--- config.mk ---
export PLATFORM = ihp-sg13g2
export DESIGN_NAME = data_c_pipe_intc_m2s_addr_queue
export DESIGN_NICKNAME = d
export VERILOG_FILES = /design/src/rtl/data_c_pipe_intc_m2s_addr_queue.sv
export SDC_FILE = /design/constraint.sdc
export NUM_CORES = 1
export LEC_CHECK = 0
export BUFFER_PORTS_ARGS = -buffer_cell sg13g2_buf_4
export CAP_MARGIN = 10
export CORE_MARGIN = 22
export CORE_UTILIZATION = 35
export DETAILED_ROUTE_END_ITERATION = 8
export PLACE_DENSITY = 0.59
export SETUP_SLACK_MARGIN = 0.5
export SYNTH_ARGS = -nofsm -noshare
export SYNTH_HDL_FRONTEND = slang
export SYNTH_SLANG_ARGS = --single-unit
--- constraint.sdc ---
create_clock -name clock -period 3.1 [get_ports clock]
set_clock_uncertainty 0.1 [all_clocks]
set_input_delay 0.62 -clock clock [delete_from_list [all_inputs] [get_ports clock]]
set_output_delay 0.62 -clock clock [all_outputs]
set_load 0.03 [all_outputs]
--- src/rtl/data_c_pipe_intc_m2s_addr_queue.sv ---
// NUM-to-1 packet interconnect: queued routing addresses select one slave channel per packet,
// with a two-entry skid output stage. Optional packet counter under `M2S_PKT_STAT_EN.
module data_c_pipe_intc_m2s_addr_queue #(
    parameter int NUM        = 8,
    parameter int DSIZE      = 32,
    parameter int ADDR_DEPTH = 4,
    localparam int ASIZE     = (NUM > 1) ? $clog2(NUM) : 1
) (
    input  logic                 clock,
    input  logic                 rst_n,
    input  logic                 addr_valid,
    input  logic [ASIZE-1:0]     addr_data,
    output logic                 addr_ready,
    input  logic [NUM-1:0]       s_valid,
    input  logic [NUM*DSIZE-1:0] s_data,
    input  logic [NUM-1:0]       s_last,
    output logic [NUM-1:0]       s_ready,
    output logic                 m_valid,
    output logic [DSIZE-1:0]     m_data,
    output logic                 m_last,
    input  logic                 m_ready,
    output logic                 err_addr,
    output logic [31:0]          pkt_cnt
);

    localparam int AW = $clog2(ADDR_DEPTH);
    localparam logic [ASIZE:0] NUM_W   = (ASIZE + 1)'(NUM);
    localparam logic [AW:0]    DEPTH_W = (AW + 1)'(ADDR_DEPTH);

    logic [ASIZE-1:0] q_mem [ADDR_DEPTH];
    logic [AW-1:0]    wr_ptr;
    logic [AW-1:0]    rd_ptr;
    logic [AW:0]      q_cnt;
    logic             q_empty;
    logic             q_full;
    logic             push;
    logic             pop;
    logic [ASIZE-1:0] head;
    logic             head_ok;

    logic [ASIZE-1:0] path;
    logic             path_vld;
    logic             sel_valid;
    logic             sel_last;
    logic [DSIZE-1:0] sel_data;
    logic             acc;
    logic             last_acc;
    logic             err_q;

    logic             out_vld;
    logic             out_last;
    logic [DSIZE-1:0] out_data;
    logic             sk_vld;
    logic             sk_last;
    logic [DSIZE-1:0] sk_data;

    assign q_empty    = (q_cnt == '0);
    assign q_full     = (q_cnt == DEPTH_W);
    assign addr_ready = !q_full;
    assign push       = addr_valid && !q_full;
    assign head       = q_mem[rd_ptr];
    assign head_ok    = ({1'b0, head} < NUM_W);

    // Address queue; reading happens only from registered storage, so no write-through.
    always_ff @(posedge clock or negedge rst_n) begin
        if (!rst_n) begin
            wr_ptr <= '0;
            rd_ptr <= '0;
            q_cnt  <= '0;
            for (int i = 0; i < ADDR_DEPTH; i++) begin
                q_mem[i] <= '0;
            end
        end else begin
            if (push) begin
                q_mem[wr_ptr] <= addr_data;
                wr_ptr        <= wr_ptr + 1'b1;
            end
            if (pop) begin
                rd_ptr <= rd_ptr + 1'b1;
            end
            case ({push, pop})
                2'b10:   q_cnt <= q_cnt + 1'b1;
                2'b01:   q_cnt <= q_cnt - 1'b1;
                default: q_cnt <= q_cnt;
            endcase
        end
    end

    always_comb begin
        sel_valid = 1'b0;
        sel_last  = 1'b0;
        sel_data  = '0;
        for (int k = 0; k < NUM; k++) begin
            if (path == ASIZE'(k)) begin
                sel_valid = s_valid[k];
                sel_last  = s_last[k];
                sel_data  = s_data[k*DSIZE +: DSIZE];
            end
        end
    end

    // Ready depends only on registers so upstream never sees a valid->ready loop.
    always_comb begin
        s_ready = '0;
        for (int k = 0; k < NUM; k++) begin
            s_ready[k] = path_vld && (path == ASIZE'(k)) && !sk_vld;
        end
    end

    assign acc      = path_vld && !sk_vld && sel_valid;
    assign last_acc = acc && sel_last;
    assign pop      = !q_empty && (!path_vld || last_acc);

    always_ff @(posedge clock or negedge rst_n) begin
        if (!rst_n) begin
            path     <= '0;
            path_vld <= 1'b0;
            err_q    <= 1'b0;
        end else begin
            err_q <= 1'b0;
            if (pop) begin
                if (head_ok) begin
                    path     <= head;
                    path_vld <= 1'b1;
                end else begin
                    path_vld <= 1'b0;
                    err_q    <= 1'b1;
                end
            end else if (last_acc) begin
                path_vld <= 1'b0;
            end
        end
    end

    assign err_addr = err_q;

    // A beat only lands in skid when out is occupied and stalled; skid drains first.
    always_ff @(posedge clock or negedge rst_n) begin
        if (!rst_n) begin
            out_vld  <= 1'b0;
            out_last <= 1'b0;
            out_data <= '0;
            sk_vld   <= 1'b0;
            sk_last  <= 1'b0;
            sk_data  <= '0;
        end else begin
            if (sk_vld) begin
                if (m_ready) begin
                    out_vld  <= 1'b1;
                    out_data <= sk_data;
                    out_last <= sk_last;
                    sk_vld   <= 1'b0;
                end
            end else if (acc) begin
                if (!out_vld || m_ready) begin
                    out_vld  <= 1'b1;
                    out_data <= sel_data;
                    out_last <= sel_last;
                end else begin
                    sk_vld  <= 1'b1;
                    sk_data <= sel_data;
                    sk_last <= sel_last;
                end
            end else if (m_ready) begin
                out_vld <= 1'b0;
            end
        end
    end

    assign m_valid = out_vld;
    assign m_data  = out_data;
    assign m_last  = out_last;

`ifdef M2S_PKT_STAT_EN
    logic [31:0] cnt_q;

    always_ff @(posedge clock or negedge rst_n) begin
        if (!rst_n) begin
            cnt_q <= '0;
        end else if (out_vld && m_ready && out_last) begin
            cnt_q <= cnt_q + 32'd1;
        end
    end

    assign pkt_cnt = cnt_q;
`else
    assign pkt_cnt = '0;
`endif

endmodule

==> run summary, run 1 <==
Status: finished, violations left
Failing checks: fanout limit
Placed inst area: 16100 sq um
Power Density: 467 nW/um^2
Total core area: 32200 sq um
Post-synthesis cell type count: 32
Synth Warn #: 1
Post-synthesis simple-gate area fraction: 0.0822
Max-fanout violation count: 1
Post-synthesis compound-gate area fraction: 0.113
Latest clock arrival within the worst-skew pair: 290 ps
Residual DRC: 0
Arr. time, crit path: 2450 ps
Crit end category: register
Filler cell count: 1784
Synth area leaders: dfrbpq_1 38%, mux2_1 22%, mux4_1 10%
Post-synthesis sequential area ratio: 0.385
Total grt overflow: 0
Placed insts: 955
Ant. Diodes: 0
Seq cells post-synth: 91
Post-CTS Setup Bufs: 0
CTS max path bufs: 2
Final min period: 2370 ps
Post-Syn Area: 11600 sq um
# Taps: 0
Initial Util: 0.359
Final instance area: 16900 sq um
Vias: 5892
Leading register cell type out of synthesis: dfrbpq_1
Final WL: 40100 um
Nets: 1253
DR vias/cell: 6.03
Post-Synthesis Mean Instance Area: 18.8 sq um
Worst vdd ir: 11.3 mV
Routability cong.: 0.660
Clock power frac: 0.144
Routed length per instance: 41.0 um
Die area: 51000 sq um
Int Pwr: 5.29 mW
Worst slew pin tran: 559 ps
Dominant combinational cell family by area after synthesis: multiplexers
Vias in the first global route: 6357
Synth top area share: 0.385
Metal4 wire length: 505 um
Fin cells: 977
Chip Height: 226 um
Final TNS setup: 0 ps
H-tree depth: 4
Iteration-0 DRC Markers: 337
Fin crit share: 0.764
CTS clk-pin slew, worst paths: 30 ps
Initial antenna violation count: 0
Startpoint types: register
Routed wl Metal3: 18500 um
Multi-input gate area: 6070 sq um
Antenna viol nets, final: 0
Flop pwr share: 0.346
Post-synthesis xor/xnor area fraction: 0.00752
Combinational share of power: 0.510
Chip width: 226 um
CP most frequent cell: buf_1
Multiplexer share of the synthesized area: 0.321
Hold crit path type: reg -> reg
Maximum capacitance violations: 0
Metal3 usage: 0.169
Final Max Slew Viols: 0
Metal2 WL: 21100 um
Metal2 GRT Util: 0.254
Slowest cell on the critical path: buf_1
Post_cts resized: 0
Req. time, crit path: 3180 ps
Cell Rows: 47
Total CTS buffers: 17
Register area: 4460 sq um
First-pass GRT wire length: 56500 um
RSZ-0062 raised after global routing: false
PnR worst setup slack: 731 ps
Pre-CTS setup slack: 571 ps
Worst slew margin: 0.777
Clk sinks: 91
Fmax: 422 MHz
Metal4 Use GR: 0.000691
TritonCTS clock tree: done
Final Util: 0.523
I/O Buffers: 321
IO Pins: 355
Critical path class: reg -> reg
TritonRoute pass-1 iters: 4
Hpwl dp: 35600 um
Synth area leader: dfrbpq_1
Lkg Pwr: 1110 nW
Crit-path max FO: 8
Root Buffer: buf_8
Final setup viols: 0
Layout area overhead: 45.5%
Largest net degree at the start of global routing: 17
Hold Buf Count CTS: 0
Mapped Cells: 615
Worst path cell trace: buf_1 -> buf_1 -> buf_1 -> buf_1 -> buf_1 -> mux4_1 -> mux2_1 -> mux2_1 -> mux2_1
Final Total Pwr: 7.87 mW
P_sw: 2.58 mW
Switching Share: 0.328
GRT Total Usage: 0.104
Share of layout cells above drive strength 1: 0.352
Slowest stage delay, CP: 320 ps
Fin. Hold Viols: 0
Gr busiest metal: Metal2
Final Hold Slack: 205 ps
[registers in the layout (all words and copies together) (netlist names)]
| name | cells |
|---|---|
| q_cnt | 3 |
| m_last | 1 |
| path_vld | 1 |
| path | 3 |
| sk_last | 1 |
| q_mem | 12 |
| sk_data | 32 |
| rd_ptr | 2 |
| m_data | 32 |
| m_valid | 1 |
| wr_ptr | 2 |
| sk_vld | 1 |
[cell usage in the layout (no fill, tap or decap), types with 27 or more instances in the layout]
master	count
mux4_1	31
buf_1	73
mux2_1	140
dfrbpq_1	91
a21oi_1	40
a22oi_1	34
tielo	33
o21ai_1	29
buf_4	321
nand2_1	27
nor2_1	38
[final cells by class]
type / count / area share
repair buffers: 396 / 0.309
tie cells: 33 / 0.0142
clock inverters: 5 / 0.00161
flip-flops and latches: 91 / 0.264
multi-input cells: 418 / 0.360
clock buffers: 17 / 0.0445
inverters: 17 / 0.00592
[routing by layer]
| layer | up-vias | share of wire |
|---|---|---|
| Metal5 | - | 0 |
| Metal4 | 0 | 0.013 |
| Metal3 | 81 | 0.46 |
| Metal2 | 2791 | 0.53 |
| Metal1 | 3020 | - |
[synthesized netlist by cell type, types with 3 or more instances]
cell,n
mux2_1,140
dfrbpq_1,91
buf_1,52
a21oi_1,40
nor2_1,38
a22oi_1,34
mux4_1,31
o21ai_1,29
nand2_1,27
a221oi_1,21
buf_2,19
nor2b_1,16
inv_1,15
and2_1,13
buf_4,8
buf_8,6
nand3_1,5
or2_1,5
xnor2_1,5
nor3_1,4
buf_16,3
nand2b_1,3
[logic make-up after synthesis]
family / Yosys count
other: 1
muxes: 171
xor gates and xnor gates: 6
buffers and inverters: 105
and+or+nand+nor: 116
AOI/OAI and AO/OA: 125
DFF: 91
[worst max-delay path: cells and delay by family (launching register included)]
kind     cells  cell delay, ps
buf+inv      5            1220
mux          4             710
flops        1             230
[power by group through the flow]
stage | combinational (mW) | clock (mW) | sequential [mW]
floorplan | 2.83 | 0 | 2.81
detailed placement | 4.01 | 0 | 2.73
global placement | 3.98 | 0 | 2.72
CTS | 4.03 | 1.15 | 2.73
global route | 4.33 | 1.18 | 2.77
finish | 4.01 | 1.14 | 2.72
[final timing paths]
check / from / end / slack (ps) / cells past startpoint
worst max register to register: path[0] / m_data[15] / 730 / 9
worst max-delay path: path[0] / m_data[15] / 730 / 9
min in group asynchronous: rst_n / q_mem[9] / 430 / 1
max in group asynchronous: rst_n / m_data[10] / 1670 / 4
worst min register to register: sk_data[7] / sk_data[7] / 200 / 2
worst min-delay path: sk_data[7] / sk_data[7] / 200 / 2
Power figures use the tool's default switching activity.
==> run 2, diff against run 1 <==
--- a/config.mk
+++ b/config.mk
@@ -5,12 +5,13 @@
 export SDC_FILE = /design/constraint.sdc
 export NUM_CORES = 1
 export LEC_CHECK = 0
+export ABC_AREA = 1
 export BUFFER_PORTS_ARGS = -buffer_cell sg13g2_buf_4
 export CAP_MARGIN = 10
 export CORE_MARGIN = 22
 export CORE_UTILIZATION = 35
 export DETAILED_ROUTE_END_ITERATION = 8
-export PLACE_DENSITY = 0.59
+export PLACE_DENSITY = 0.64
 export SETUP_SLACK_MARGIN = 0.5
 export SYNTH_ARGS = -nofsm -noshare
 export SYNTH_HDL_FRONTEND = slang
==> constraint.sdc (replaced) <==
create_clock -name clock -period 1.9 [get_ports clock]
set_clock_uncertainty 0.1 [all_clocks]
set_input_delay 0.38 -clock clock [delete_from_list [all_inputs] [get_ports clock]]
set_output_delay 0.38 -clock clock [all_outputs]
set_load 0.03 [all_outputs]
==> run 2 against run 1 <==
  * The run still ends with fanout limit unresolved
  * Routed wire length is 0.57% lower
  * Synthesized area is 12% lower
  * Via count is 13% higher
  * Final cell count is 17% higher
  * First-iteration DRC count is 10% lower
  * Die area is 9.9% lower
  * Critical endpoint is now s_ready[2]
  * Flip-flop and latch count stayed put
  * Highest routed layer unchanged
  * Critical path depth is 2 lower
  * Sequential power is 56% higher
==> run summary, run 2 <==
Worst path cell trace: inv_4 -> nor3_2 -> buf_2 -> buf_8 -> buf_16 -> and2_2 -> buf_8
Share of layout cells above drive strength 1: 0.433 (+0.0805)
Cell Rows: 44 (-6.4%)
CTS max path bufs: 2 (unchanged)
Critical path class: reg -> out
# Taps: 0 (unchanged)
Hold Buf Count CTS: 0 (unchanged)
Die area: 46000 sq um (-9.9%)
Failing checks: fanout limit
Fmax: 626 MHz
Post-Syn Area: 10200 sq um (-12%)
Leading register cell type out of synthesis: dfrbpq_1
Most frequent cells after synthesis: 128 x a22oi_1, 91 x dfrbpq_1, 79 x nand2_1
Most frequent cell after synthesis: a22oi_1
Synth area leader: dfrbpq_1
Most frequent cells in the layout: 325 x buf_4, 128 x a22oi_1, 99 x buf_1
Ant. Diodes: 0 (unchanged)
Hold path startpoint: m_ready
TritonRoute pass-1 iters: 4 (unchanged)
Startpoint types: register
TritonCTS clock tree: done
Final WL: 39900 um (-0.57%)
IO Pins: 355 (unchanged)
Vias: 6645 (+13%)
Metal2 WL: 20100 um (-4.7%)
Top Metal Used: Metal4
Total CTS buffers: 17 (unchanged)
Worst vdd ir: 10.7 mV (-5.1%)
Initial antenna violation count: 0 (unchanged)
Hold crit path type: in -> reg
Seq cells post-synth: 91 (unchanged)
GRT Total Usage: 0.110 (+0.00632)
Iteration-0 DRC Markers: 303 (-10%)
Routability cong.: 0.628 (-4.8%)
Synth Warn #: 1 (unchanged)
Total core area: 28300 sq um (-12%)
Chip width: 214 um (-5.1%)
Routed length per instance: 34.9 um (-15%)
Largest net degree at the start of global routing: 17 (unchanged)
Reg2reg start: path[1]
Post-Synthesis Mean Instance Area: 15.3 sq um (-19%)
Latest clock arrival within the worst-skew pair: 300 ps (about the same)
Final min period: 1600 ps
Fin crit share: 0.841
Initial Util: 0.360 (+0.000382)
Metal4 wire length: 1130 um (+120%)
CP top delay family: buffers and inverters
Synth top area share: 0.439 (+0.0538)
Chip Height: 214 um (-5.1%)
Crit-path max FO: 3 (-5)
Hold path endpoint: sk_vld
Synth area leaders: dfrbpq_1 44%, a22oi_1 14%, mux2_1 5.9%
Root Buffer: buf_8
Final setup viols: 0 (unchanged)
Req. time, crit path: 1420 ps (-1760 ps)
Routed wl Metal3: 18600 um (+0.71%)
Total grt overflow: 0 (unchanged)
R2R Setup Slk: 340 ps (-390 ps)
Crit end category: primary output
Worst slew pin tran: 253 ps (-306 ps)
Final Max Slew Viols: 0 (unchanged)
Post-synthesis sequential area ratio: 0.439 (+0.0538)
Maximum capacitance violations: 0 (unchanged)
CTS clk-pin slew, worst paths: 30 ps (about the same)
DR vias/cell: 5.82 (-3.5%)
Hpwl dp: 33100 um (-7.0%)
Worst reg-to-reg path cell count: 14 (+5)
Mapped Cells: 666 (+8.3%)
Status: finished, violations left
R2r endpoint: m_data[29]
Clk sinks: 91 (unchanged)
Arr. time, crit path: 1120 ps (-1330 ps)
Final TNS setup: 0 ps (unchanged)
Worst slew margin: 0.899 (+0.122)
Vias in the first global route: 6737 (+6.0%)
Slowest cell on the critical path: dfrbpq_2
Slowest stage delay, CP: 220 ps (-100 ps)
First-pass GRT wire length: 54600 um (-3.3%)
Lkg Pwr: 842 nW (-24%)
Fin. Hold Viols: 0 (unchanged)
Post-synthesis cell type count: 29 (-9.4%)
CP most frequent cell: buf_8
Power Density: 739 nW/um^2 (+58%)
Nets: 1418 (+13%)
Commonest non-fill, non-tap cell in the layout: buf_4
I/O Buffers: 321 (unchanged)
Antenna viol nets, final: 0 (unchanged)
Residual DRC: 0 (unchanged)
Buf/Inv on CP: 5 (unchanged)
Max-fanout violation count: 1 (unchanged)
Layout area overhead: 76.2%
Final Util: 0.634 (+0.111)
H-tree depth: 4 (unchanged)
Final Hold Slack: 139 ps (-65.9 ps)
Worst Hold Depth: 2 (unchanged)
RSZ-0062 raised after global routing: true
run 2: worst max path at each step:
stage	startpoint	end	slack [ps]	cells past startpoint
floorplan	path[0]	m_data[16]	560	13
global placement	path[1]	m_data[3]	170	11
detailed placement	path[2]	m_data[18]	120	12
CTS	path[1]	s_ready[1]	320	6
global route	path[1]	m_data[29]	260	12
finish	path[1]	s_ready[2]	300	7
run 2: through the flow:
stage	std cells	setup slack (ps)	cell area [sq um]	total power, mW
3_3_place_gp	1031	174	15000	9.18
5_1_grt	1142	257	17900	13.9
6_report	1142	303	17900	13.2
3_5_place_dp	1032	116	15000	9.26
2_1_floorplan	698	563	10400	7.48
4_1_cts	1114	318	17200	12.4
run 2: area by class of cell:
type	instances	area (sq um)
clock inverter	5	27.2
inverter	23	167
sequential	91	4470
multi-input combinational	465	4860
timing repair buffer	508	7400
fill	1416	10300
clock buffer	17	749
tie	33	240
run 2: cells by family after synthesis:
| family | synth area share |
|---|---|
| AND/OR/NAND/NOR | 0.175 |
| buffers and inverters | 0.0970 |
| XOR/XNOR | 0.00571 |
| flip-flops | 0.439 |
| AO/OA/AOI/OAI | 0.224 |
| other | 0.000714 |
| multiplexers | 0.0589 |
run 2: timing repair:
action	CTS	global route
pin swaps	40	54
setup buffers	60	28
gates resized for setup	139	53
setup endpoints to repair	84	86
run 2: where the power goes:
part | switching, mW | total, mW | internal, mW
combinational | 3.32 | 7.11 | 3.80
clock | 0.597 | 1.87 | 1.27
sequential | 0.357 | 4.25 | 3.89
run 2: metal layers:
| metal | vias to the layer above | global-route usage |
|---|---|---|
| Metal1 | 3384 | - |
| Metal3 | 173 | 0.184 |
| Metal5 | - | 0 |
| Metal4 | 0 | 0 |
| Metal2 | 3088 | 0.265 |
==> run 3, diff against run 2 <==
--- a/config.mk
+++ b/config.mk
@@ -11,7 +11,7 @@
 export CORE_MARGIN = 22
 export CORE_UTILIZATION = 35
 export DETAILED_ROUTE_END_ITERATION = 8
-export PLACE_DENSITY = 0.64
+export PLACE_DENSITY = 0.61
 export SETUP_SLACK_MARGIN = 0.5
 export SYNTH_ARGS = -nofsm -noshare
 export SYNTH_HDL_FRONTEND = slang
==> constraint.sdc (replaced) <==
create_clock -name clock -period 1.6 [get_ports clock]
set_clock_uncertainty 0.1 [all_clocks]
set_input_delay 0.32 -clock clock [delete_from_list [all_inputs] [get_ports clock]]
set_output_delay 0.32 -clock clock [all_outputs]
set_load 0.03 [all_outputs]
==> run 3 against run 2 <==
  * The flow still finishes with violations (fanout limit)
  * Total power rose by 18%
  * Via count rose by 0.75%
  * Sequential share of layout area barely moved
  * Critical endpoint unchanged
  * Flip-flop and latch count did not move
==> run summary, run 3 (synthesis gave the netlist of run 2 again) <==
CTS clk-pin slew, worst paths: 30 ps (about the same)
Req. time, crit path: 1180 ps (-240 ps)
CP endpoint: s_ready[2]
Vias: 6695 (+0.75%)
Critical path class: reg -> out
Chip Height: 214 um (unchanged)
Routed length per instance: 33.7 um (-3.5%)
Iteration-0 DRC Markers: 354 (+17%)
Reg2reg start: path[1]
Hpwl dp: 33200 um (+0.26%)
Nets: 1433 (+1.1%)
Layout area overhead: 76.3% (about the same)
DR vias/cell: 5.74 (-1.4%)
Share of layout cells above drive strength 1: 0.428 (-0.00413)
Final WL: 39300 um (-1.4%)
Final TNS setup: 0 ps (unchanged)
Final setup viols: 0 (unchanged)
Arr. time, crit path: 1100 ps (-20 ps)
Vias in the first global route: 6809 (+1.1%)
Crit end category: primary output
Hold crit path type: in -> reg
Status: finished, violations left
Total CTS buffers: 17 (unchanged)
Initial Util: 0.360 (unchanged)
H-tree depth: 4 (unchanged)
CTS max path bufs: 2 (unchanged)
CP most frequent cell: buf_8
Total grt overflow: 0 (unchanged)
Commonest non-fill, non-tap cell in the layout: buf_4
Worst path cell trace: buf_8 -> nor3_2 -> buf_8 -> buf_8 -> and2_1 -> buf_8
Root Buffer: buf_8
Setup crit start: path[0]
Worst slew pin tran: 244 ps (-9.92 ps)
Largest net degree at the start of global routing: 17 (unchanged)
# Taps: 0 (unchanged)
Final Total Pwr: 15.6 mW (+18%)
RSZ-0062 raised after global routing: true
Initial antenna violation count: 0 (unchanged)
Maximum capacitance violations: 0 (unchanged)
Crit-path max FO: 4 (+1)
Residual DRC: 0 (unchanged)
Final min period: 1520 ps
Fin crit share: 0.949
Final instance area: 17900 sq um (about the same)
Slowest stage delay, CP: 220 ps (about the same)
Die area: 46000 sq um (unchanged)
Worst reg-to-reg path cell count: 12 (-2)
First-pass GRT wire length: 54500 um (-0.13%)
Most frequent cells in the layout: 328 x buf_4, 129 x buf_1, 128 x a22oi_1
Chip width: 214 um (unchanged)
Final Max Slew Viols: 0 (unchanged)
I/O Buffers: 321 (unchanged)
R2r endpoint: m_last
Power Density: 871 nW/um^2 (+18%)
Final Util: 0.634 (about the same)
TritonCTS clock tree: done
GRT Total Usage: 0.110 (about the same)
TritonRoute pass-1 iters: 4 (unchanged)
Ant. Diodes: 0 (unchanged)
Antenna viol nets, final: 0 (unchanged)
Failing checks: fanout limit
Total core area: 28300 sq um (unchanged)
Startpoint types: register
Worst slew margin: 0.903 (+0.00396)
Placed inst area: 15500 sq um (+3.0%)
Slowest cell on the critical path: dfrbpq_2
R2R Setup Slk: 90 ps (-250 ps)
Lkg Pwr: 831 nW (-1.2%)
Hold path startpoint: m_ready
Routability cong.: 0.636 (+1.3%)
Clk sinks: 91 (unchanged)
Fin. Hold Viols: 0 (unchanged)
Worst vdd ir: 23.4 mV (+120%)
Fmax: 658 MHz
Cell Rows: 44 (unchanged)
Max-fanout violation count: 1 (unchanged)
Filler cell count: 1452 (+2.5%)
Latest clock arrival within the worst-skew pair: 300 ps (about the same)
IO Pins: 355 (unchanged)
==> run 3: cell count changes in the layout (fill, tap and decap cells not counted), sizes merged <==
cell | before | now
buf | 525 | 550
==> run 3: per-stage QoR <==
stage | hold WS [ps] | cells | worst slack, ps
2_1_floorplan | 160 | 698 | 321
3_3_place_gp | 171 | 1066 | 63.4
3_5_place_dp | 179 | 1066 | 41.6
4_1_cts | 71.0 | 1144 | 94.9
5_1_grt | 99.0 | 1167 | -2.80
6_report | 105 | 1167 | 80.9
==> run 3: cell type report <==
| class | count | area, sq um | area share |
|---|---|---|---|
| clock buffer | 27 | 822 | 0.0459 |
| timing repair buffer | 523 | 7320 | 0.408 |
| tie | 33 | 240 | 0.0134 |
| multi-input combinational | 465 | 4890 | 0.273 |
| inverter | 23 | 163 | 0.00911 |
| sequential | 91 | 4470 | 0.249 |
| clock inverter | 5 | 27.2 | 0.00152 |
==> run 3: what timing repair did <==
action                     CTS  global route
setup endpoints to repair   98            99
resized for setup          110            41
gates cloned                 0             0
hold buffers                 0             0
pin swaps                   50            31
setup buffers               46            23
==> run 3: where the power goes <==
part | switching, mW | total [mW] | internal (mW)
Clock | 0.740 | 2.32 | 1.58
Combinational | 3.88 | 8.24 | 4.36
Sequential | 0.427 | 5.05 | 4.63
==> run 3: worst min path at each step <==
stage | slack, ps | endpoint | cells past startpoint
final | 100 | sk_vld | 2
after global routing | 100 | sk_vld | 2
after CTS | 70 | sk_vld | 2
after detailed placement | 180 | wr_ptr[0] | 1
after global placement | 170 | wr_ptr[0] | 1
after floorplan | 160 | wr_ptr[0] | 1
==> run 3: critical path: cells and delay by family, from the launching register on <==
| family | cells | cell delay, ps |
|---|---|---|
| buf+inv | 4 | 350 |
| flops | 1 | 220 |
| simple gates | 2 | 230 |
==> run 3: metal layers <==
| layer | global-route usage | wire (um) | part of all wire |
|---|---|---|---|
| Metal3 | 0.190 | 19200 | 0.49 |
| Metal5 | 0 | 0 | 0 |
| Metal4 | 0.00274 | 1410 | 0.036 |
| Metal2 | 0.255 | 18700 | 0.48 |
